This design was run with modified .lib files in place of the original ASAP7 PDK's. Gate delays, capacitances and power were changed (see the excerpt below), so these are not the results of the original ASAP7. The PDK's .lef, .gds and wire RC files are unchanged.

File: config.mk
export PLATFORM = asap7
export DESIGN_NAME = keypad_scanner
export DESIGN_NICKNAME = d
export VERILOG_FILES = /design/src/rtl/keypad_pkg.sv /design/src/rtl/keypad_debounce.sv /design/src/rtl/keypad_scanner.sv
export SDC_FILE = /design/constraint.sdc
export NUM_CORES = 1
export LEC_CHECK = 0
export ABC_AREA = 0
export BUFFER_PORTS_ARGS = -buffer_cell BUFx2_ASAP7_75t_R
export CAP_MARGIN = 25
export CORE_ASPECT_RATIO = 1.4
export CORE_MARGIN = 1
export CORE_UTILIZATION = 45
export CORNER = TC
export DETAILED_ROUTE_END_ITERATION = 8
export PLACE_DENSITY = 0.66
export SKIP_CTS_REPAIR_TIMING = 1
export SLEW_MARGIN = 25
export SYNTH_ARGS = -nofsm -noshare
export SYNTH_HDL_FRONTEND = slang
export SYNTH_SLANG_ARGS = --single-unit
export TC_NLDM_LIB_FILES = /design/modified/asap7sc7p5t_AO_RVT_TT_nldm_211120.lib /design/modified/asap7sc7p5t_INVBUF_RVT_TT_nldm_220122.lib /design/modified/asap7sc7p5t_OA_RVT_TT_nldm_211120.lib /design/modified/asap7sc7p5t_SIMPLE_RVT_TT_nldm_211120.lib /design/modified/asap7sc7p5t_SEQ_RVT_TT_nldm_220123.lib
export TNS_END_PERCENT = 30
File: constraint.sdc
# times in ps, capacitances in fF
create_clock -name clk -period 570 [get_ports clk]
set_clock_uncertainty 5 [all_clocks]
set_input_delay 28.5 -clock clk [delete_from_list [all_inputs] [get_ports clk]]
set_output_delay 28.5 -clock clk [all_outputs]
set_load 1 [all_outputs]
File: src/rtl/keypad_pkg.sv
// Shared types and the default 4x3 keymap for the keypad scanner.
package keypad_pkg;

  typedef enum logic [1:0] {
    FrameNone   = 2'd0,
    FrameSingle = 2'd1,
    FrameMulti  = 2'd2
  } frame_kind_e;

  localparam logic [3:0] KEY_E = 4'hE;
  localparam logic [3:0] KEY_F = 4'hF;

  // idx = row_idx * 3 + col_idx; row 0 carries E/0/F, rows 1..3 carry 1..9.
  function automatic logic [3:0] keymap_4x3(input int unsigned idx);
    logic [3:0] code;
    code = 4'h0;
    case (idx)
      0:       code = KEY_E;
      1:       code = 4'h0;
      2:       code = KEY_F;
      3:       code = 4'h1;
      4:       code = 4'h2;
      5:       code = 4'h3;
      6:       code = 4'h4;
      7:       code = 4'h5;
      8:       code = 4'h6;
      9:       code = 4'h7;
      10:      code = 4'h8;
      11:      code = 4'h9;
      default: code = 4'h0;
    endcase
    return code;
  endfunction

endpackage

File: src/rtl/keypad_debounce.sv
// Whole-frame debounce: tracks a candidate frame result and publishes accepted keys.
module keypad_debounce
  import keypad_pkg::*;
#(
  parameter int unsigned CODE_W   = 4,
  parameter int unsigned DEBOUNCE = 4,
  parameter int unsigned USE_MAP  = 1
) (
  input  logic              clk,
  input  logic              rst,
  input  logic              frame_valid,
  input  frame_kind_e       frame_kind,
  input  logic [CODE_W-1:0] frame_idx,
  output logic [CODE_W-1:0] key_code,
  output logic              key_valid,
  output logic              key_held,
  output logic              multi_key
);

  localparam logic [3:0] DebCnt = 4'(DEBOUNCE);

  frame_kind_e       cand_kind_q, cand_kind_d;
  logic [CODE_W-1:0] cand_idx_q, cand_idx_d;
  logic [3:0]        cnt_q, cnt_d;
  logic              match, accept;
  logic [CODE_W-1:0] mapped;

  logic [CODE_W-1:0] key_code_q, key_code_d;
  logic              key_valid_q, key_valid_d;
  logic              key_held_q, key_held_d;
  logic              multi_key_q, multi_key_d;

  assign mapped = (USE_MAP != 0) ? CODE_W'(keymap_4x3(32'(frame_idx))) : frame_idx;

  always_ff @(posedge clk) begin
    if (rst) begin
      cand_kind_q <= FrameNone;
      cand_idx_q  <= '0;
      cnt_q       <= 4'd0;
      key_code_q  <= '0;
      key_valid_q <= 1'b0;
      key_held_q  <= 1'b0;
      multi_key_q <= 1'b0;
    end else begin
      cand_kind_q <= cand_kind_d;
      cand_idx_q  <= cand_idx_d;
      cnt_q       <= cnt_d;
      key_code_q  <= key_code_d;
      key_valid_q <= key_valid_d;
      key_held_q  <= key_held_d;
      multi_key_q <= multi_key_d;
    end
  end

  always_comb begin
    cand_kind_d = cand_kind_q;
    cand_idx_d  = cand_idx_q;
    cnt_d       = cnt_q;
    match       = 1'b0;
    accept      = 1'b0;
    if (frame_valid) begin
      match = (frame_kind == cand_kind_q) &&
              ((frame_kind != FrameSingle) || (frame_idx == cand_idx_q));
      if (match) begin
        if (cnt_q != 4'd15) cnt_d = cnt_q + 4'd1;
      end else begin
        cand_kind_d = frame_kind;
        cand_idx_d  = frame_idx;
        cnt_d       = 4'd1;
      end
      // Fire only on the frame that reaches the threshold, not while saturated there.
      accept = (cnt_d == DebCnt) && (!match || (cnt_q != DebCnt));
    end
  end

  always_comb begin
    key_code_d  = key_code_q;
    key_valid_d = 1'b0;
    key_held_d  = key_held_q;
    multi_key_d = multi_key_q;
    if (accept) begin
      case (frame_kind)
        FrameSingle: begin
          if (!key_held_q || (key_code_q != mapped)) begin
            key_code_d  = mapped;
            key_valid_d = 1'b1;
            key_held_d  = 1'b1;
            multi_key_d = 1'b0;
          end
        end
        FrameMulti: begin
          multi_key_d = 1'b1;
          key_held_d  = 1'b0;
        end
        default: begin
          key_held_d  = 1'b0;
          multi_key_d = 1'b0;
        end
      endcase
    end
  end

  assign key_code  = key_code_q;
  assign key_valid = key_valid_q;
  assign key_held  = key_held_q;
  assign multi_key = multi_key_q;

endmodule

File: src/rtl/keypad_scanner.sv
// Row-strobing keypad scanner: synchronizes columns, rotates rows on a tick and
// collapses each full scan into a NONE/SINGLE/MULTI frame result for debounce.
module keypad_scanner
  import keypad_pkg::*;
#(
  parameter int unsigned ROWS     = 4,
  parameter int unsigned COLS     = 3,
  parameter int unsigned SCAN_DIV = 25000,
  parameter int unsigned DEBOUNCE = 4,
  parameter int unsigned CODE_W   = 4,
  parameter int unsigned USE_MAP  = 1
) (
  input  logic              clk,
  input  logic              rst,
  input  logic [COLS-1:0]   column,
  output logic [ROWS-1:0]   row,
  output logic [CODE_W-1:0] key_code,
  output logic              key_valid,
  output logic              key_held,
  output logic              multi_key
);

  localparam int unsigned RowW = $clog2(ROWS);
  localparam int unsigned ColW = (COLS > 1) ? $clog2(COLS) : 1;
  localparam int unsigned DivW = $clog2(SCAN_DIV);

  if ((ROWS < 2) || (COLS == 0) || (SCAN_DIV < 4) || (DEBOUNCE == 0) || (DEBOUNCE > 15) ||
      (CODE_W == 0) || ((64'(ROWS) * 64'(COLS)) > (64'd1 << CODE_W)) ||
      ((USE_MAP != 0) && ((ROWS != 4) || (COLS != 3)))) begin : g_param_check
    $fatal(1, "keypad_scanner: illegal parameter combination");
  end

  logic [COLS-1:0]   col_s1_q, col_s2_q;
  logic [DivW-1:0]   div_q, div_d;
  logic [RowW-1:0]   row_idx_q, row_idx_d;
  logic [1:0]        acc_cnt_q, acc_cnt_d;
  logic [CODE_W-1:0] acc_idx_q, acc_idx_d;

  logic              tick, last_row;
  logic [1:0]        row_cnt;
  logic [ColW-1:0]   first_col;
  logic [2:0]        cnt_sum;
  logic [1:0]        sum_cnt;
  logic [CODE_W-1:0] sum_idx;
  logic              frame_valid;
  frame_kind_e       frame_kind;

  always_ff @(posedge clk) begin
    if (rst) begin
      col_s1_q  <= '0;
      col_s2_q  <= '0;
      div_q     <= '0;
      row_idx_q <= '0;
      acc_cnt_q <= 2'd0;
      acc_idx_q <= '0;
    end else begin
      col_s1_q  <= column;
      col_s2_q  <= col_s1_q;
      div_q     <= div_d;
      row_idx_q <= row_idx_d;
      acc_cnt_q <= acc_cnt_d;
      acc_idx_q <= acc_idx_d;
    end
  end

  assign tick     = (div_q == DivW'(SCAN_DIV - 1));
  assign last_row = (row_idx_q == RowW'(ROWS - 1));
  assign div_d    = tick ? '0 : div_q + DivW'(1);
  assign row_idx_d = !tick ? row_idx_q : (last_row ? '0 : row_idx_q + RowW'(1));
  assign row      = ROWS'(1) << row_idx_q;

  // Per-row key count (saturating at 2) and lowest asserted column.
  always_comb begin
    row_cnt   = 2'd0;
    first_col = '0;
    for (int c = 0; c < COLS; c++) begin
      if (col_s2_q[c]) begin
        if (row_cnt == 2'd0) first_col = ColW'(c);
        if (row_cnt != 2'd2) row_cnt = row_cnt + 2'd1;
      end
    end
  end

  always_comb begin
    sum_cnt = acc_cnt_q;
    sum_idx = acc_idx_q;
    cnt_sum = {1'b0, acc_cnt_q} + {1'b0, row_cnt};
    if (tick && (row_cnt != 2'd0)) begin
      if (acc_cnt_q == 2'd0) sum_idx = CODE_W'(32'(row_idx_q) * COLS + 32'(first_col));
      sum_cnt = (cnt_sum >= 3'd2) ? 2'd2 : cnt_sum[1:0];
    end
    frame_valid = tick && last_row;
    acc_cnt_d   = frame_valid ? 2'd0 : sum_cnt;
    acc_idx_d   = frame_valid ? '0 : sum_idx;
    frame_kind  = (sum_cnt == 2'd0) ? FrameNone :
                  (sum_cnt == 2'd1) ? FrameSingle : FrameMulti;
  end

  keypad_debounce #(
    .CODE_W  (CODE_W),
    .DEBOUNCE(DEBOUNCE),
    .USE_MAP (USE_MAP)
  ) u_debounce (
    .clk        (clk),
    .rst        (rst),
    .frame_valid(frame_valid),
    .frame_kind (frame_kind),
    .frame_idx  (sum_idx),
    .key_code   (key_code),
    .key_valid  (key_valid),
    .key_held   (key_held),
    .multi_key  (multi_key)
  );

endmodule

File: asap7_excerpts/config.mk
# Some lines of asap7/config.mk
# The design's config.mk overrides what is set with ?=.
export DONT_USE_CELLS          = *x1p*_ASAP7* *xp*_ASAP7*
export DONT_USE_CELLS          += SDF* ICG*
export PLACE_DENSITY ?= 0.60
export MIN_ROUTING_LAYER       ?= M2
export MIN_CLK_ROUTING_LAYER   ?= M4
export MAX_ROUTING_LAYER       ?= M7
File: asap7_excerpts/tech.lef
# Some lines of asap7/lef/asap7_tech_1x_201209.lef
LAYER M1
  TYPE ROUTING ;
  DIRECTION VERTICAL ;
  PITCH 0.036 ;
  WIDTH 0.018 ;
END M1
LAYER M2
  TYPE ROUTING ;
  DIRECTION HORIZONTAL ;
  WIDTH 0.018 ;
  PITCH 0.045 0.036 ;
END M2
LAYER M3
  TYPE ROUTING ;
  DIRECTION VERTICAL ;
  PITCH 0.036 ;
  WIDTH 0.018 ;
END M3
LAYER M4
  TYPE ROUTING ;
  DIRECTION HORIZONTAL ;
  PITCH 0.048 ;
  WIDTH 0.024 ;
END M4
LAYER M5
  TYPE ROUTING ;
  DIRECTION VERTICAL ;
  PITCH 0.048 ;
  WIDTH 0.024 ;
END M5
LAYER M6
  TYPE ROUTING ;
  DIRECTION HORIZONTAL ;
  PITCH 0.064 ;
  WIDTH 0.032 ;
END M6
LAYER M7
  TYPE ROUTING ;
  DIRECTION VERTICAL ;
  PITCH 0.064 ;
  WIDTH 0.032 ;
  TYPE ROUTING ;
  DIRECTION VERTICAL ;
END M7
# Some lines of asap7/lef/asap7sc7p5t_28_R_1x_220121a.lef
SITE asap7sc7p5t
  CLASS CORE ;
  SIZE 0.054 BY 0.270 ;
END asap7sc7p5t
File: asap7_excerpts/setRC.tcl
# Some lines of asap7/setRC.tcl
# kohm/um and fF/um, for estimates until the routed wires are extracted.
set_layer_rc -layer M2 -resistance 4.62311E-02 -capacitance 1.84542E-01
set_layer_rc -layer M3 -resistance 3.63251E-02 -capacitance 1.53955E-01
set_layer_rc -layer M4 -resistance 2.03083E-02 -capacitance 1.89434E-01
set_layer_rc -layer M5 -resistance 1.93005E-02 -capacitance 1.71593E-01
set_layer_rc -layer M6 -resistance 1.18619E-02 -capacitance 1.76146E-01
set_layer_rc -layer M7 -resistance 1.25311E-02 -capacitance 1.47030E-01
set_wire_rc -signal -resistance 3.23151E-02 -capacitance 1.73323E-01
set_wire_rc -clock -resistance 5.13971E-02 -capacitance 1.44549E-01
File: asap7_excerpts/modified/cells.lib
/* modified .lib: these are not the original PDK's values */
/* An excerpt, not the whole library; the values are the modified ones that the flow read. It holds,
   for a selection of cell families, the type with the most total area after synthesis (run 1). Some
   cells of the worst setup path after synthesis (run 1) are included. Delay tables are given for
   some arcs of that path, cut to the rows and columns near its slews and loads. Of an arc's
   conditions, only those that set its delay on the path are kept. Further tables are examples, with
   their first few index points only. Units and nominal conditions, the same in each file, are given
   once. Everything else is left out. */
/* /design/modified/asap7sc7p5t_AO_RVT_TT_nldm_211120.lib (modified) */
library (asap7sc7p5t_AO_RVT_TT_nldm_211120) {
  delay_model : table_lookup;
  capacitive_load_unit (1,ff);
  leakage_power_unit : "1pW";
  time_unit : "1ps";
  voltage_unit : "1V";
  nom_voltage : 0.7;
  lu_table_template (delay_template_7x7_x1) {
    variable_1 : input_net_transition;
    variable_2 : total_output_net_capacitance;
  }
  cell (AO21x1_ASAP7_75t_R) {
    area : 0.08748;
    leakage_power () {
      value : 103.133;
    }
    pin (Y) {
      direction : output;
      function : "(A1 * A2) + (B)";
    }
    pin (A1) {
      direction : input;
      capacitance : 0.517103;
    }
    pin (A2) {
      direction : input;
      capacitance : 0.530119;
    }
    pin (B) {
      direction : input;
      capacitance : 0.530785;
    }
  }
  cell (AO31x2_ASAP7_75t_R) {
    area : 0.23328;
    pin (Y) {
      direction : output;
      function : "(A1 * A2 * A3) + (B)";
      timing () {
        related_pin : "A3";
        timing_sense : positive_unate;
        timing_type : combinational;
        cell_fall (delay_template_7x7_x1) {
          index_1 ("10, 20");
          index_2 ("2.88, 5.76");
          values ( \
            "23.7673, 28.8454", \
            "26.2983, 31.3716" \
          );
        }
      }
    }
    pin (A1) {
      direction : input;
      capacitance : 1.03003;
    }
    pin (A2) {
      direction : input;
      capacitance : 0.958774;
    }
    pin (A3) {
      direction : input;
      capacitance : 0.949205;
    }
    pin (B) {
      direction : input;
      capacitance : 0.847951;
    }
  }
}
/* /design/modified/asap7sc7p5t_INVBUF_RVT_TT_nldm_220122.lib (modified) */
library (asap7sc7p5t_INVBUF_RVT_TT_nldm_211120) {
  lu_table_template (delay_template_7x7_x1) {
    variable_1 : input_net_transition;
    variable_2 : total_output_net_capacitance;
  }
  cell (BUFx2_ASAP7_75t_R) {
    area : 0.0729;
    leakage_power () {
      value : 121.419;
    }
    pin (Y) {
      direction : output;
      function : "A";
      timing () {
        related_pin : "A";
        timing_sense : positive_unate;
        timing_type : combinational;
        cell_rise (delay_template_7x7_x1) {
          index_1 ("5, 10, 20");
          index_2 ("1.44, 2.88, 5.76");
          values ( \
            "11.9974, 14.3463, 18.579", \
            "13.2567, 15.5563, 19.8666", \
            "15.5454, 17.8605, 22.0746" \
          );
        }
      }
    }
    pin (A) {
      direction : input;
      capacitance : 0.518251;
    }
  }
  cell (INVx1_ASAP7_75t_R) {
    area : 0.04374;
    leakage_power () {
      value : 23.0215;
    }
    pin (Y) {
      direction : output;
      function : "!A";
      timing () {
        related_pin : "A";
        timing_sense : negative_unate;
        timing_type : combinational;
        cell_rise (delay_template_7x7_x1) {
          index_1 ("40, 80");
          index_2 ("0.72, 1.44, 2.88");
          values ( \
            "12.2381, 16.1449, 22.0242", \
            "16.4454, 21.9362, 30.2177" \
          );
        }
      }
    }
    pin (A) {
      direction : input;
      capacitance : 0.880298;
    }
  }
}
/* /design/modified/asap7sc7p5t_OA_RVT_TT_nldm_211120.lib (modified) */
library (asap7sc7p5t_OA_RVT_TT_nldm_211120) {
  lu_table_template (delay_template_7x7_x1) {
    variable_1 : input_net_transition;
    variable_2 : total_output_net_capacitance;
  }
  cell (OA21x2_ASAP7_75t_R) {
    area : 0.10206;
    leakage_power () {
      value : 101.359;
    }
    pin (Y) {
      direction : output;
      function : "(A1 * B) + (A2 * B)";
      timing () {
        related_pin : "A1";
        timing_sense : positive_unate;
        timing_type : combinational;
        cell_rise (delay_template_7x7_x1) {
          index_1 ("5, 10");
          index_2 ("1.44, 2.88");
          values ( \
            "17.0383, 20.0173", \
            "18.2668, 21.2438" \
          );
        }
      }
    }
    pin (A1) {
      direction : input;
      capacitance : 0.532497;
    }
    pin (A2) {
      direction : input;
      capacitance : 0.561495;
    }
    pin (B) {
      direction : input;
      capacitance : 0.549748;
    }
  }
}
/* /design/modified/asap7sc7p5t_SIMPLE_RVT_TT_nldm_211120.lib (modified) */
library (asap7sc7p5t_SIMPLE_RVT_TT_nldm_211120) {
  lu_table_template (delay_template_7x7_x1) {
    variable_1 : input_net_transition;
    variable_2 : total_output_net_capacitance;
  }
  power_lut_template (power_template_7x7_x1) {
    variable_1 : input_transition_time;
    variable_2 : total_output_net_capacitance;
  }
  cell (AND3x1_ASAP7_75t_R) {
    area : 0.08748;
    leakage_power () {
      value : 63.4788;
    }
    pin (Y) {
      direction : output;
      function : "(A * B * C)";
      timing () {
        related_pin : "C";
        timing_sense : positive_unate;
        timing_type : combinational;
        cell_fall (delay_template_7x7_x1) {
          index_1 ("40, 80, 160");
          index_2 ("0.72, 1.44");
          values ( \
            "30.3938, 33.6665", \
            "39.2437, 42.6851", \
            "51.0785, 54.842" \
          );
        }
      }
      internal_power () {
        related_pin : "C";
        rise_power (power_template_7x7_x1) {
          index_1 ("5, 10");
          index_2 ("0.72, 1.44");
          values ( \
            "0.0942268, 0.0983371", \
            "0.0911282, 0.0950502" \
          );
        }
      }
    }
    pin (A) {
      direction : input;
      capacitance : 0.813862;
    }
    pin (B) {
      direction : input;
      capacitance : 0.763161;
    }
    pin (C) {
      direction : input;
      capacitance : 0.76216;
    }
  }
  cell (FAx1_ASAP7_75t_R) {
    area : 0.20412;
    leakage_power () {
      value : 150.654;
    }
    pin (CON) {
      direction : output;
      function : "(!A * !B) + (!A * !CI) + (!B * !CI)";
      timing () {
        related_pin : "CI";
        timing_sense : negative_unate;
        timing_type : combinational;
        when : "(!A * B)";
        cell_rise (delay_template_7x7_x1) {
          index_1 ("10, 20, 40");
          index_2 ("1.44, 2.88, 5.76");
          values ( \
            "32.347, 46.6351, 75.1796", \
            "36.2285, 50.4971, 78.9912", \
            "44.4799, 58.7552, 87.0694" \
          );
        }
      }
    }
    pin (SN) {
      direction : output;
      function : "(A * B * !CI) + (A * !B * CI) + (!A * B * CI) + (!A * !B * !CI)";
    }
    pin (A) {
      direction : input;
      capacitance : 1.73561;
    }
    pin (B) {
      direction : input;
      capacitance : 1.89687;
    }
    pin (CI) {
      direction : input;
      capacitance : 1.41974;
    }
  }
  cell (NAND2x1_ASAP7_75t_R) {
    area : 0.08748;
    leakage_power () {
      value : 39.2313;
    }
    pin (Y) {
      direction : output;
      function : "(!A) + (!B)";
      timing () {
        related_pin : "A";
        timing_sense : negative_unate;
        timing_type : combinational;
        cell_rise (delay_template_7x7_x1) {
          index_1 ("10, 20");
          index_2 ("5.76, 11.52");
          values ( \
            "24.9375, 42.5158", \
            "27.7644, 45.3405" \
          );
        }
      }
      internal_power () {
        related_pin : "B";
        rise_power (power_template_7x7_x1) {
          index_1 ("5, 10, 20");
          index_2 ("0.72, 1.44");
          values ( \
            "0.157055, 0.163302", \
            "0.150876, 0.155771", \
            "0.144764, 0.148488" \
          );
        }
      }
    }
    pin (A) {
      direction : input;
      capacitance : 1.35655;
    }
    pin (B) {
      direction : input;
      capacitance : 1.35675;
    }
  }
  cell (NOR2x1_ASAP7_75t_R) {
    area : 0.08748;
    leakage_power () {
      value : 61.5471;
    }
    pin (Y) {
      direction : output;
      function : "(!A * !B)";
      timing () {
        related_pin : "A";
        timing_sense : negative_unate;
        timing_type : combinational;
        cell_fall (delay_template_7x7_x1) {
          index_1 ("40, 80");
          index_2 ("1.44, 2.88, 5.76");
          values ( \
            "25.9481, 33.1167, 44.5858", \
            "34.702, 44.6021, 59.9829" \
          );
        }
      }
    }
    pin (A) {
      direction : input;
      capacitance : 1.36185;
    }
    pin (B) {
      direction : input;
      capacitance : 1.38336;
    }
  }
  cell (OR3x1_ASAP7_75t_R) {
    area : 0.08748;
    leakage_power () {
      value : 63.2234;
    }
    pin (Y) {
      direction : output;
      function : "(A) + (B) + (C)";
      timing () {
        related_pin : "C";
        timing_sense : positive_unate;
        timing_type : combinational;
        cell_fall (delay_template_7x7_x1) {
          index_1 ("5, 10, 20, 40");
          index_2 ("0.72, 1.44");
          values ( \
            "34.6711, 39.1043", \
            "36.0518, 40.5118", \
            "38.6415, 43.0953", \
            "43.2145, 47.7122" \
          );
        }
      }
    }
    pin (A) {
      direction : input;
      capacitance : 0.644745;
    }
    pin (B) {
      direction : input;
      capacitance : 0.602838;
    }
    pin (C) {
      direction : input;
      capacitance : 0.603149;
    }
  }
  cell (XNOR2x2_ASAP7_75t_R) {
    area : 0.16038;
    leakage_power () {
      value : 172.672;
    }
    pin (Y) {
      direction : output;
      function : "(A * B) + (!A * !B)";
      timing () {
        related_pin : "A";
        timing_sense : positive_unate;
        timing_type : combinational;
        when : "B";
        cell_rise (delay_template_7x7_x1) {
          index_1 ("5, 10");
          index_2 ("1.44, 2.88");
          values ( \
            "27.7067, 32.3826", \
            "29.1675, 33.8428" \
          );
        }
      }
    }
    pin (A) {
      direction : input;
      capacitance : 0.992108;
    }
    pin (B) {
      direction : input;
      capacitance : 0.959155;
    }
  }
}
/* /design/modified/asap7sc7p5t_SEQ_RVT_TT_nldm_220123.lib (modified) */
library (asap7sc7p5t_SEQ_RVT_TT_nldm_220123) {
  lu_table_template (delay_template_7x7) {
    variable_1 : input_net_transition;
    variable_2 : total_output_net_capacitance;
  }
  power_lut_template (passive_power_template_7x1) {
    variable_1 : input_transition_time;
  }
  cell (DFFHQNx1_ASAP7_75t_R) {
    area : 0.2916;
    leakage_power () {
      value : 211.358;
    }
    pin (QN) {
      direction : output;
      function : "IQN";
      timing () {
        related_pin : "CLK";
        timing_sense : non_unate;
        timing_type : rising_edge;
        cell_fall (delay_template_7x7) {
          index_1 ("5, 10");
          index_2 ("2.88, 5.76");
          values ( \
            "71.9128, 87.0729", \
            "74.0334, 89.194" \
          );
        }
      }
    }
    pin (CLK) {
      direction : input;
      capacitance : 0.579178;
      internal_power () {
        when : "(!D * !QN)";
        fall_power (passive_power_template_7x1) {
          index_1 ("5, 10, 20");
          values ( \
            "0.367256, 0.365059, 0.361284" \
          );
        }
      }
    }
    pin (D) {
      direction : input;
      capacitance : 0.681763;
    }
    ff (IQN,IQNN) {
      clocked_on : "CLK";
      next_state : "!D";
    }
  }
}
(results with the modified .lib)
# After elaboration in Yosys (flattened, before gate mapping)
# Memories as Yosys holds them, arrays and structs flattened.
# Cells that the tools add are included.
# word_totals
rom_bits,64
reg_bits,46
memories,1
output_inout_bits,11
wordCells,87
in_bits,5
# mem_list
name,words,width,rd,rd_ports_with_merged_regs,wr,line,rtl
(name not given),16,4,1,0,0,keypad_pkg.sv:17,case (idx)
# op_classes
n_lt_le_gt_ge,1
mux,25
shifts,1
bitwise,3
reduce_logical,20
mul,1
eq_ne,15
add_sub_neg,7
# ops
operator,count
$mux 2,11
$mux 4,5
$add 15x1->15 const B,1
$eq 15x15->1 const B,1
$logic_not 2->1,4
$mux 1,8
$add 2x1->2 const B,3
$add 4x1->4 const B,1
$add 4x2->4,1
$eq 2x1->1 const B,2
$eq 2x2->1 const B,2
$eq 4x3->1 const B,1
$eq 4x4->1,1
$logic_and 1x1->1,4
$mul 2x2->4 const B,1
$ne 2x1->1 const B,2
$ne 2x2->1 const B,2
$ne 4x3->1 const B,1
$ne 4x4->1,1
$ne 4x4->1 const B,1
$reduce_and 2->1,2
$reduce_or 2->1,2
$shl 1x2->4 const A,1
$add 2x2->3,1
other kinds (9),14

# Depth between registers and ports, before layout
# Gate-level depths: netlist (run 1).
# logic_depth
depth_word,24
ltp_mapped,15
mapped_depth_nobuf,13

# By module
# From an unflattened synthesis (run 1), not the netlist that was laid out.
# hier_totals
hier_cells,328
hier_area_um2,41.159
# by_module_without_submodules
mod,area_each_um2,instances,cells_per_inst,seq_area_each_um2
keypad_scanner,23.707,1,184,8.456
keypad_debounce,17.452,1,144,4.957

# Least setup slack after synthesis (run 1)
# No wires, ideal clock.
# synth_timing
path_kind,register to register
from,register col_s2_q[1]
to,register u_debounce.key_valid_q (netlist: u_debounce.key_valid)
path_slack_ps,21.5
path_stages_with_launch,13
t_arrival_ps,536.0
n_path_buf,0
synth_period_minus_slack_ps,548.5
setup_time_ps,7.5
required_ps,557.5
cell_sequence,DFFHQNx1 AND3x1 FAx1 INVx1 AND4x1 NOR2x1 AND2x2 OR3x1 AND3x1 AO31x2 NAND2x1 NOR3x1 AND2x2
# synth_between
elab_chain_len,21
elab_cells_between_ends,42
cone_classes,3 x add/sub; 1 x order compare; 8 x eq/ne; 16 x mux; 2 x bitwise; 11 x reduce/logical; 1 x memory
# synth_lines
element,line,rtl
"start, declared",keypad_scanner.sv:33,"logic [COLS-1:0] col_s1_q, col_s2_q;"
"start signal, assigned",keypad_scanner.sv:58,col_s2_q <= col_s1_q;
$mux 2,keypad_scanner.sv:77,if (col_s2_q[c]) begin
$add 2x1->2 or $ne 2x2->1 (tied branches),keypad_scanner.sv:79,if (row_cnt != 2'd2) row_cnt = row_cnt + 2'd1;
$mux 2,keypad_scanner.sv:79,
$mux 2,keypad_scanner.sv:77,
$add 2x2->3,keypad_scanner.sv:87,"cnt_sum = {1'b0, acc_cnt_q} + {1'b0, row_cnt};"
$ge 3x2->1,keypad_scanner.sv:90,sum_cnt = (cnt_sum >= 3'd2) ? 2'd2 : cnt_sum[1:0];
$mux 2,keypad_scanner.sv:90,
$mux 2,keypad_scanner.sv:88,if (tick && (row_cnt != 2'd0)) begin
[5 not listed],-,
$logic_and 1x1->1,keypad_debounce.sv:62,match = (frame_kind == cand_kind_q) &&
$mux 4,keypad_debounce.sv:64,if (match) begin
$mux 4,keypad_debounce.sv:61,if (frame_valid) begin
$eq 4x3->1,keypad_debounce.sv:72,accept = (cnt_d == DebCnt) && (!match || (cnt_q != DebCnt));
$logic_and 1x1->1,keypad_debounce.sv:72,
$mux 1,keypad_debounce.sv:61,
$not 1->1 (no line),-,
$reduce_or 3->1 (no line),-,
"end signal, assigned",keypad_debounce.sv:49,key_valid_q <= key_valid_d;
"end, declared",keypad_debounce.sv:29,"logic key_valid_q, key_valid_d;"
# Several ways; a longest one is shown, not always the timed one. The select of a mux whose other input is x is not followed.
# A chain may end at the register's enable or synchronous reset.

# Worst setup path in the final report (run 1)
# Same ends and word-level chain as after synthesis.

# Cells and area after synthesis (run 1), for the excerpt's cell types
# synth_cell_usage
lib_cell,count,area_um2
DFFHQNx1,46,13.414
NAND2x1,33,2.887
AND3x1,31,2.712
BUFx2,25,1.822
NOR2x1,18,1.575
INVx1,33,1.443
OR3x1,16,1.400
AO21x1,14,1.225
OA21x2,12,1.225
XNOR2x2,7,1.123
AO31x2,2,0.467
FAx1,1,0.204
types not in the excerpt (22),97,11.372
all cells,335,40.868

# Cell delays on the worst setup path before layout (run 1)
# No wires, ideal clock.
# synth_path_start
path_kind,register to register
launch_clk_at_ps,0.0
# synth_arcs
lib_cell,pins,edges,input_slew_ps,fanout,load_fF,arc_delay_ps
DFFHQNx1,CLK to QN,rise to fall,0.0,5,4.13,76.4
AND3x1,C to Y,fall to fall,52.3,1,1.42,36.3
FAx1,CI to CON,fall to rise,16.2,3,3.31,53.2
FAx1,CON to SN,rise to fall,96.4,2,1.35,39.5
INVx1,A to Y,fall to rise,50.2,1,0.78,13.7
AND4x1,D to Y,rise to rise,15.5,4,3.54,53.0
NOR2x1,A to Y,rise to fall,45.4,3,2.64,33.4
AND2x2,B to Y,fall to fall,36.0,3,2.12,36.3
OR3x1,C to Y,fall to fall,14.9,1,0.75,37.5
AND3x1,B to Y,fall to fall,16.1,1,0.95,22.6
AO31x2,A3 to Y,fall to fall,11.5,4,3.94,26.0
NAND2x1,A to Y,fall to rise,17.0,7,6.68,29.7
NOR3x1,C to Y,rise to fall,50.3,5,3.31,42.4
AND2x2,B to Y,fall to fall,46.9,1,0.68,35.9
# synth_capture
t_arrival_ps,536.0
required_ps,557.5
path_slack_ps,21.5

(results with the modified .lib)
==> impl_metrics.yaml, run 1 <==
pwr:
  power.switching_mw: 0.0403
  leakage_nw: 31.5
  combPwrFrac_pct: 7.3
  clkPwrFrac_pct: 41.2
  intPower_mw: 0.0808
  power.total_mw: 0.121
  seqPwrFrac_pct: 51.4
  power-per-cell-area_mw_per_mm2: 2740
  p_sw_share_pct: 33.3
  irDropWorstVdd_v: 0.00106
worst_setup_path:
  r2r_slack_ps: 10
  cp.arrival_ps: 591
  path_class: "reg -> reg"
  reg2reg_from: "col_s2_q[1]"
  cp_slowest_stage_delay_ps: 88
  cp.required_ps: 601
  crit_path_top_delay_cell: "DFFHQNx1"
  crit_start: "col_s2_q[1]"
  path_cells: "AND3x1 > FAx1 > BUFx3 > INVx1 > AND4x1 > NOR2x1 > AND2x2 > OR3x1 > AND3x1 > AO31x2 > NAND2x1 > NOR3x1 > AND2x2"
  cp-end-kind: "flip-flop"
  reg2reg_to: "u_debounce.key_valid"
  startpoint_type: "flip-flop"
  r2r_cells: 13
  critPathMaxFanout: 7
timing:
  slew_viol_final: 0
  final-hold-violation-count: 0
  worst_pin_slew_ps: 138
  setup_slack_ps: 9.71
  finalCriticalPeriod_ps: 560
  setup_viol: 0
  timing.setup.tns_ps: 0
  relSlewSlack_pct: 56.7
  max_freq_ghz: 1.78
  final_min_period_over_clock_period_pct: 98.3
min_path:
  hold_path_class: "in -> reg"
  holdPathEnd: "col_s1_q[2]"
  whs_path_depth: 3
  min_from: "column[2]"
finish:
  postLayoutCellArea_um2: 44.1
  diodes: 0
  fill_cells: 480
  multi_input_comb_area_um2: 24.0
  area_growth_pct: 8.03
  nNetsFinal: 350
  drive_gt1_share_pct: 30.8
  seq_area_um2: 13.4
clocking:
  clockBufferDepth: 2
  h-tree-depth: 2
  cts_sinks: 46
  root_buffer: "BUFx4"
  clkTransAtPathRegs_ps: 21
  cts_tree: "done"
  cts_buffers: 5
  clock_latency_ps: 41
yosys:
  synth.yosys.seq_area_share_pct: 32.8
  syn_inst: 335
  synth_seq_cells: 46
  synth_ff_type: "DFFHQNx1"
  syn-num-nets: 341
  synthAdderAreaFrac_pct: 0.821
  synth_xor_area_share_pct: 4.39
  synth_comb_area_leader: "simple AND/OR/NAND/NOR gates"
  ys_async_sr_fraction_pct: 0
  synth-compound-area-share_pct: 16.2
  ys_warn_count: 1
  synthesis.area_um2: 40.9
  ys_types: 34
  synthSimpleGateAreaFrac_pct: 37.4
  synth.avg_cell_area_um2: 0.122
drt:
  drc: 0
  wl_per_cell_um: 1.58
  wl_m2_um: 250
  route.vias.total: 2750
  drtIter0Drc: 46
  postRouteAntennaNets: 0
  via_per_inst: 6.46
  drt_wl_total_um: 671
  wl_m4_um: 20
  dr.pass1.iters: 2
  m3_length_um: 387
grt:
  grt_util_all_layers_pct: 6.43
  grt_max_degree: 25
  grt_pass1_wl_um: 1150
  grt_pass1_vias: 2711
  grt_remaining_overflow: 0
placement:
  hpwl_um: 523
  place.port_buffers: 15
  place.gp.congestion: 0.529
  dpl_cell_area_um2: 43.2
  dpl_worst_slack_ps: 13.7
flow_run:
  maxCapViolCount: 0
die:
  dieArea_um2: 133
  rows: 41
  coreArea_um2: 88.5
  pin_count: 16
  start_util_pct: 46.2
  dieHeight_um: 13.3
  die_w_um: 10.1
outcome:
  status: "complete, no violations"
-- critical path, delay by kind of cell, from the launching register on --
kind | cells | cell delay (ps)
adder cells (fa/ha/maj) | 1 | 59
AO/OA/AOI/OAI | 1 | 27
flip-flops | 1 | 88
buffers and inverters | 2 | 26
AND/OR/NAND/NOR | 9 | 349
-- stage by stage --
| stage | hold WS [ps] | instances | utilization (%) |
|---|---|---|---|
| after floorplan | 30.8 | 335 | - |
| after global placement | 42.9 | 415 | 48.8 |
| after detailed placement | 43.3 | 415 | 48.8 |
| after CTS | -5.16 | 422 | 49.6 |
| after global routing | 4.92 | 426 | 49.9 |
| final | 6.61 | 426 | 49.9 |
-- state kept, by name, summed over array words and instances (netlist names), 2 cells and up --
signal,cells
u_debounce.key_code,4
acc_cnt_q,2
u_debounce.cnt_q,4
acc_idx_q,4
col_s1_q,3
u_debounce.cand_idx_q,4
col_s2_q,3
row_idx_q,2
u_debounce.cand_kind_q,2
div_q,15
-- power by group through the flow --
stage               registers, mW  clock network [mW]  logic [mW]
finish                     0.0623              0.0500     0.00890
global route               0.0623              0.0535     0.00941
CTS                        0.0623              0.0510     0.00856
detailed placement         0.0648                   0     0.00856
global placement           0.0647                   0     0.00849
floorplan                  0.0651                   0     0.00712
-- layout make-up --
cell class,instances,area share [%]
tap,82,5.42
clock buffer,6,1.35
clock inverter,1,0.165
sequential,46,30.4
timing repair buffer,28,4.95
multi-input combinational,230,54.5
inverter,33,3.27
-- routing by layer --
metal	up-vias	part of all wire, %	GRT usage [%]
M2	1525	37	12.4
M6	0	0	0
M5	0	1.9	1.58
M1	1151	-	-
M7	-	0	0
M4	14	3.0	1.48
M3	60	58	15.3
-- cells in the mapped netlist, types with 2 or more instances --
cell type	instances	area share (%)
OR2x6	3	1.3
AO21x1	14	3.0
DFFHQNx1	46	33
OR3x2	4	1.0
NAND2x1	33	7.1
AO32x1	2	0.57
OR2x2	8	1.7
OR5x1	4	1.1
AOI22x1	3	1.1
XNOR2x1	2	0.86
AND2x2	19	4.1
AND5x1	6	1.7
BUFx2	25	4.5
NOR3x1	2	0.78
AND4x1	6	1.5
OA31x2	4	2.1
AOI21x1	3	0.86
XOR2x2	2	0.78
XNOR2x2	7	2.7
AO31x2	2	1.1
INVx1	33	3.5
OR4x1	10	2.5
OA211x2	8	2.3
NOR2x1	18	3.9
OAI21x1	6	1.7
AND3x1	31	6.6
OA21x2	12	3.0
OR3x1	16	3.4
-- placed cells by master (no fill, tap or decap) --
cell / n
BUFx2: 18
NOR3x1: 2
AND3x1: 31
NOR2x1: 18
BUFx4: 5
AOI21x1: 3
OR4x1: 10
OR3x2: 4
AO31x2: 2
NAND2x1: 33
AND5x1: 6
BUFx3: 11
XNOR2x1: 2
OAI21x1: 6
OR3x1: 16
OA31x2: 4
FAx1: 1
AND2x2: 19
OR2x2: 8
AOI22x1: 3
OR5x1: 4
NAND3x1: 1
AO32x1: 2
AO21x1: 14
XOR2x2: 2
AND2x4: 1
MAJx2: 1
XNOR2x2: 7
DFFHQNx1: 46
OR2x6: 3
AND4x1: 6
AOI211x1: 1
OA211x2: 8
INVx1: 33
OA21x2: 12
INVx3: 1
-- worst max path at each step --
stage                                 endpoint  depth (start not counted)
after CTS                 u_debounce.key_valid                         12
after floorplan           u_debounce.key_valid                         12
after global routing      u_debounce.key_valid                         13
after detailed placement  u_debounce.key_valid                         12
final                     u_debounce.key_valid                         13
after global placement    u_debounce.key_valid                         10
-- logic make-up after synthesis --
family,count (synthesis)
XOR/XNOR,11
flip-flops,46
AO/OA/AOI/OAI,55
adder cells (fa/ha/maj),2
AND/OR/NAND/NOR,162
buffers and inverters,59
No activity file was read; power rests on OpenSTA's default activity.
==> run 2, diff against run 1 <==
--- a/config.mk
+++ b/config.mk
@@ -10,10 +10,9 @@
 export CAP_MARGIN = 25
 export CORE_ASPECT_RATIO = 1.4
 export CORE_MARGIN = 1
-export CORE_UTILIZATION = 45
+export CORE_UTILIZATION = 30
 export CORNER = TC
 export DETAILED_ROUTE_END_ITERATION = 8
-export PLACE_DENSITY = 0.66
 export SKIP_CTS_REPAIR_TIMING = 1
 export SLEW_MARGIN = 25
 export SYNTH_ARGS = -nofsm -noshare
(results with the modified .lib)
==> run 2 against run 1 <==
  * Worst setup slack better by 15 ps
  * Design area up 2.2%
  * Non-clock buffer count up 3
  * Global-route usage down 1.6 points
  * Critical endpoint unchanged
  * Via count down 1.6%
  * Sequential share of layout area down 0.65 points
  * Critical path type unchanged
  * Maximum frequency up 2.7%
==> impl_metrics.yaml, run 2 (same netlist as run 1, synthesis figures left out) <==
outcome:
  status: "complete, no violations"
finish:
  nNetsFinal: 353
  layout_commonest_cell: "DFFHQNx1"
  fill_cells: 656
  most-common-layout-cells: "46 x DFFHQNx1, 33 x INVx1, 33 x NAND2x1, 31 x AND3x1, 19 x AND2x2"
  diodes: 0
  utilization_pct: 34.0
  drive_gt1_share_pct: 31.6
  largest_register: "div_q"
  area_growth_pct: 10.4
  largest_reg_flops: 15
min_path:
  min_from: "column[0]"
  hold_path_class: "in -> reg"
worst_setup_path:
  crit_path_top_delay_cell: "DFFHQNx1"
  reg2reg_to: "u_debounce.key_valid"
  cp.required_ps: 603
  cp_slowest_stage_delay_ps: 75
  critPathMaxFanout: 7
  startpoint_type: "flip-flop"
  crit_start: "col_s2_q[2]"
  r2r_slack_ps: 24
  reg2reg_from: "col_s2_q[2]"
  endpoint: "u_debounce.key_valid"
  path_cells: "INVx1 > AND3x1 > FAx1 > INVx1 > AND4x1 > NOR2x1 > AND2x2 > OR3x1 > AND3x1 > AO31x2 > NAND2x1 > NOR3x1 > AND2x2"
  cp.arrival_ps: 578
  r2r_cells: 13
  path_class: "reg -> reg"
  cp-end-kind: "flip-flop"
clocking:
  h-tree-depth: 2
  clock_latency_ps: 41
  clockBufferDepth: 2
  cts_sinks: 46
  cts_buffers: 5
  root_buffer: "BUFx4"
  clkTransAtPathRegs_ps: 22
  cts_tree: "done"
timing:
  worst_pin_slew_ps: 148
  timing.hold.ws_ps: 5.49
  timing.setup.tns_ps: 0
  setup_viol: 0
  final-hold-violation-count: 0
  max_freq_ghz: 1.83
  finalCriticalPeriod_ps: 546
  slew_viol_final: 0
  relSlewSlack_pct: 53.8
  final_min_period_over_clock_period_pct: 95.7
  rsz0062_at_grt: "no"
die:
  pin_count: 16
  rows: 50
  dieHeight_um: 15.8
  coreArea_um2: 133
  start_util_pct: 30.8
  die_w_um: 11.9
  dieArea_um2: 188
drt:
  dr.pass1.iters: 3
  via_per_inst: 6.04
  wl_per_cell_um: 1.61
  postRouteAntennaNets: 0
  drt_wl_total_um: 721
  route.vias.total: 2706
  drc: 0
  drtIter0Drc: 44
grt:
  grt_pass1_vias: 2569
  grt_remaining_overflow: 0
  grt_max_degree: 25
  grt_util_all_layers_pct: 4.87
  grt_pass1_wl_um: 1180
pwr:
  power-per-cell-area_mw_per_mm2: 2840
  irDropWorstVdd_v: 0.00125
  leakage_nw: 32.2
flow_run:
  maxCapViolCount: 0
placement:
  place.port_buffers: 15
  hpwl_um: 561
  place.gp.congestion: 0.547
-- run 2: cell count changes in the layout (fill, tap and decap cells not counted), sizes merged --
cell  before  now
BUF       34   38
-- run 2: metal layers --
layer | vias to the layer above | routed length [um] | global-route usage, %
M2 | 1481 | 265 | 9.57
M1 | 1157 | - | -
M5 | 0 | 13 | 1.28
M7 | - | 0 | 0
M3 | 57 | 412 | 11.3
M6 | 0 | 0 | 0
M4 | 11 | 28 | 1.15
-- run 2: area by class of cell --
type / instances / area (um^2) / area share [%]
Inverter: 33 / 1.44 / 3.20
Sequential cell: 46 / 13.4 / 29.7
Tap cell: 100 / 2.92 / 6.46
Clock buffer: 7 / 0.744 / 1.65
Timing Repair Buffer: 31 / 2.45 / 5.43
Multi-Input combinational cell: 230 / 24.0 / 53.3
Clock inverter: 1 / 0.102 / 0.226
-- run 2: metrics by stage --
step	power [mW]	area [um^2]	setup slack, ps	std cells
after floorplan	0.0722	40.9	21.5	335
after global placement	0.0734	44.0	30.2	437
after detailed placement	0.0735	44.0	23.8	437
after CTS	0.129	44.9	20.5	445
after global routing	0.133	45.1	1.55	448
final	0.128	45.1	24.3	448
-- run 2: worst min path at each step --
stage	end	slack, ps	depth (start not counted)
after floorplan	col_s1_q[0]	31	1
after global placement	col_s1_q[2]	43	2
after detailed placement	col_s1_q[2]	43	2
after CTS	col_s1_q[2]	-7	2
after global routing	col_s1_q[1]	3	3
final	col_s1_q[0]	5	3
-- run 2: worst max-delay path, delay by kind of cell (launching register included) --
| family | cells | cell delay [ps] |
|---|---|---|
| AND/OR/NAND/NOR | 9 | 336 |
| flip-flops | 1 | 75 |
| adder cells (fa/ha/maj) | 1 | 70 |
| buffers and inverters | 2 | 28 |
| AO/OA/AOI/OAI | 1 | 27 |
-- run 2: where the power goes --
part	leakage, nW	switching, mW	total [mW]	internal [mW]
logic	22.0	0.00552	0.00900	0.00346
clock network	0.862	0.0370	0.0568	0.0198
registers	9.31	0.000692	0.0622	0.0615
==> run 3, diff against run 2 <==
--- a/config.mk
+++ b/config.mk
@@ -5,7 +5,7 @@
 export SDC_FILE = /design/constraint.sdc
 export NUM_CORES = 1
 export LEC_CHECK = 0
-export ABC_AREA = 0
+export ABC_AREA = 1
 export BUFFER_PORTS_ARGS = -buffer_cell BUFx2_ASAP7_75t_R
 export CAP_MARGIN = 25
 export CORE_ASPECT_RATIO = 1.4
(results with the modified .lib)
==> run 3 against run 2 <==
  * Combinational power rose by 5.4%
  * Critical endpoint unchanged
  * Sequential power increased by 0.6%
  * First-iteration DRC count shrank 50%
  * Largest power group is now the clock network
  * Die area rose by 15%
==> impl_metrics.yaml, run 3 <==
outcome:
  status: "complete, no violations"
timing:
  finalCriticalPeriod_ps: 540
  final-hold-violation-count: 0
  final_min_period_over_clock_period_pct: 94.8
  worst_pin_slew_ps: 147
  setup_viol: 0
  timing.setup.tns_ps: 0
  timing.hold.ws_ps: 0.949
  relSlewSlack_pct: 54.0
  slew_viol_final: 0
  rsz0062_at_grt: "no"
  max_freq_ghz: 1.85
finish:
  largest_register: "div_q"
  nNetsFinal: 432
  diodes: 0
  drive_gt1_share_pct: 24.6
  postLayoutCellArea_um2: 53.0
  largest_reg_flops: 15
  area_growth_pct: 9.70
  most-common-layout-cells: "76 x INVx1, 67 x NAND2x1, 46 x DFFHQNx1, 33 x OAI21x1, 22 x NAND3x1"
  layout_commonest_cell: "INVx1"
yosys:
  syn-num-nets: 415
  yosys-top-cells-area: "DFFHQNx1 28%, NAND2x1 12%, OAI21x1 8.0%"
  yosysMostFrequentCell: "INVx1"
  synth.top_cell.area_share_pct: 27.8
  synthesis.area_um2: 48.3
  ys_warn_count: 1
  ys_async_sr_fraction_pct: 0
  synth_ff_type: "DFFHQNx1"
  yosysTopAreaCell: "DFFHQNx1"
  synth_seq_cells: 46
  synth.avg_cell_area_um2: 0.118
  synth.yosys.seq_area_share_pct: 27.8
  syn_inst: 409
  ys_types: 34
  synthTopCellsByCount: "76 x INVx1, 67 x NAND2x1, 46 x DFFHQNx1, 33 x OAI21x1, 22 x NAND3x1"
min_path:
  min_from: "column[1]"
  whs_path_depth: 4
  holdPathEnd: "col_s1_q[1]"
  hold_path_class: "in -> reg"
clocking:
  h-tree-depth: 2
  clock_latency_ps: 41
  clockBufferDepth: 2
  root_buffer: "BUFx4"
  clkTransAtPathRegs_ps: 20
  cts_tree: "done"
  cts_sinks: 46
  cts_buffers: 5
placement:
  place.port_buffers: 15
  hpwl_um: 635
  dpl_cell_area_um2: 51.4
  place.gp.congestion: 0.537
grt:
  grt_util_all_layers_pct: 4.66
  grt_pass1_vias: 2988
  grt_remaining_overflow: 0
  grt_pass1_wl_um: 1320
  grt_max_degree: 19
pwr:
  leakage_nw: 32.2
  power-per-cell-area_mw_per_mm2: 2610
  power.total_mw: 0.138
  irDropWorstVdd_v: 0.00124
die:
  start_util_pct: 30.4
  pin_count: 16
  die_w_um: 12.7
  rows: 55
  dieHeight_um: 17.0
  dieArea_um2: 216
  coreArea_um2: 159
drt:
  wl_per_cell_um: 1.45
  via_per_inst: 5.64
  dr.pass1.iters: 3
  postRouteAntennaNets: 0
  drc: 0
  route.vias.total: 3029
  drtIter0Drc: 22
  drt_wl_total_um: 776
worst_setup_path:
  reg2reg_from: "col_s2_q[0]"
  r2r_slack_ps: 30
  r2r_cells: 18
  reg2reg_to: "u_debounce.key_valid"
  cp.arrival_ps: 569
  startpoint_type: "flip-flop"
  cp.required_ps: 599
  critPathMaxFanout: 7
  path_class: "reg -> reg"
  cp-end-kind: "flip-flop"
flow_run:
  maxCapViolCount: 0
-- run 3: cell types whose count changed after synthesis, sizes merged, moves of 10 or more --
cell	previous run	this run
OR3	20	9
AOI21	3	21
INV	33	95
BUF	26	16
OAI21	6	33
NAND2	33	83
NAND3	1	25
AND2	20	2
OR2	11	0
AND3	31	18
-- run 3: cells by family after synthesis --
family	count (synthesis)	synth area share [%]
simple gates	157	35.8
xor+xnor	5	1.66
buf+inv	111	12.8
flops	46	27.8
compound gates	89	21.5
fa+ha+maj	1	0.423
-- run 3: final cells by class --
type	count	area (um^2)
sequential	46	13.4
inverter	95	4.55
tap	110	3.21
fill	797	106
timing repair buffer	26	1.98
clock buffer	8	1.12
multi-input combinational	252	28.7
-- run 3: through the flow --
stage / cells / setup WS (ps) / utilization [%]
after floorplan: 409 / 46.4 / -
after global placement: 523 / 26.7 / 32.4
after detailed placement: 523 / 18.3 / 32.4
after CTS: 531 / 16.4 / 33.1
after global routing: 537 / 8.00 / 33.4
final: 537 / 29.6 / 33.4
-- run 3: power breakdown --
group / switching (mW) / internal, mW
combinational: 0.00682 / 0.00265
sequential: 0.00117 / 0.0614
clock: 0.0349 / 0.0312
total: 0.0429 / 0.0953
-- run 3: worst max-delay path by stage --
stage	start	endpoint	slack, ps	cells past startpoint
floorplan	col_s2_q[1]	u_debounce.key_held	46	19
global placement	col_s2_q[0]	u_debounce.key_valid	27	19
detailed placement	col_s2_q[0]	u_debounce.key_valid	18	19
CTS	col_s2_q[0]	u_debounce.key_valid	16	18
global route	col_s2_q[0]	u_debounce.key_valid	8	18
finish	col_s2_q[0]	u_debounce.key_valid	30	18
-- run 3: critical path, cell delays in order, from the launching register on --
cell and delay [ps]:
DFFHQNx1 80, NAND2x2 22, INVx2 13, NAND2x1 10, INVx1 9, FAx1 87
OR3x2 69, NAND2x2 18, INVx1 14, OAI21x1 37, OAI21x1 19, AOI21x1 24
NAND2x1 16, NAND2x1 13, NAND2x1 8, OAI21x1 30, INVx3 22, NAND2x2 18
NOR2x2 12
-- run 3: routing by layer --
metal	wire [um]	global-route usage, %	part of all wire [%]	vias up
M7	0	0	0	-
M6	0	0	0	0
M5	13	0.985	1.7	0
M4	29	1.06	3.7	13
M3	439	10.9	57	69
M2	293	9.35	38	1645
M1	-	-	-	1302
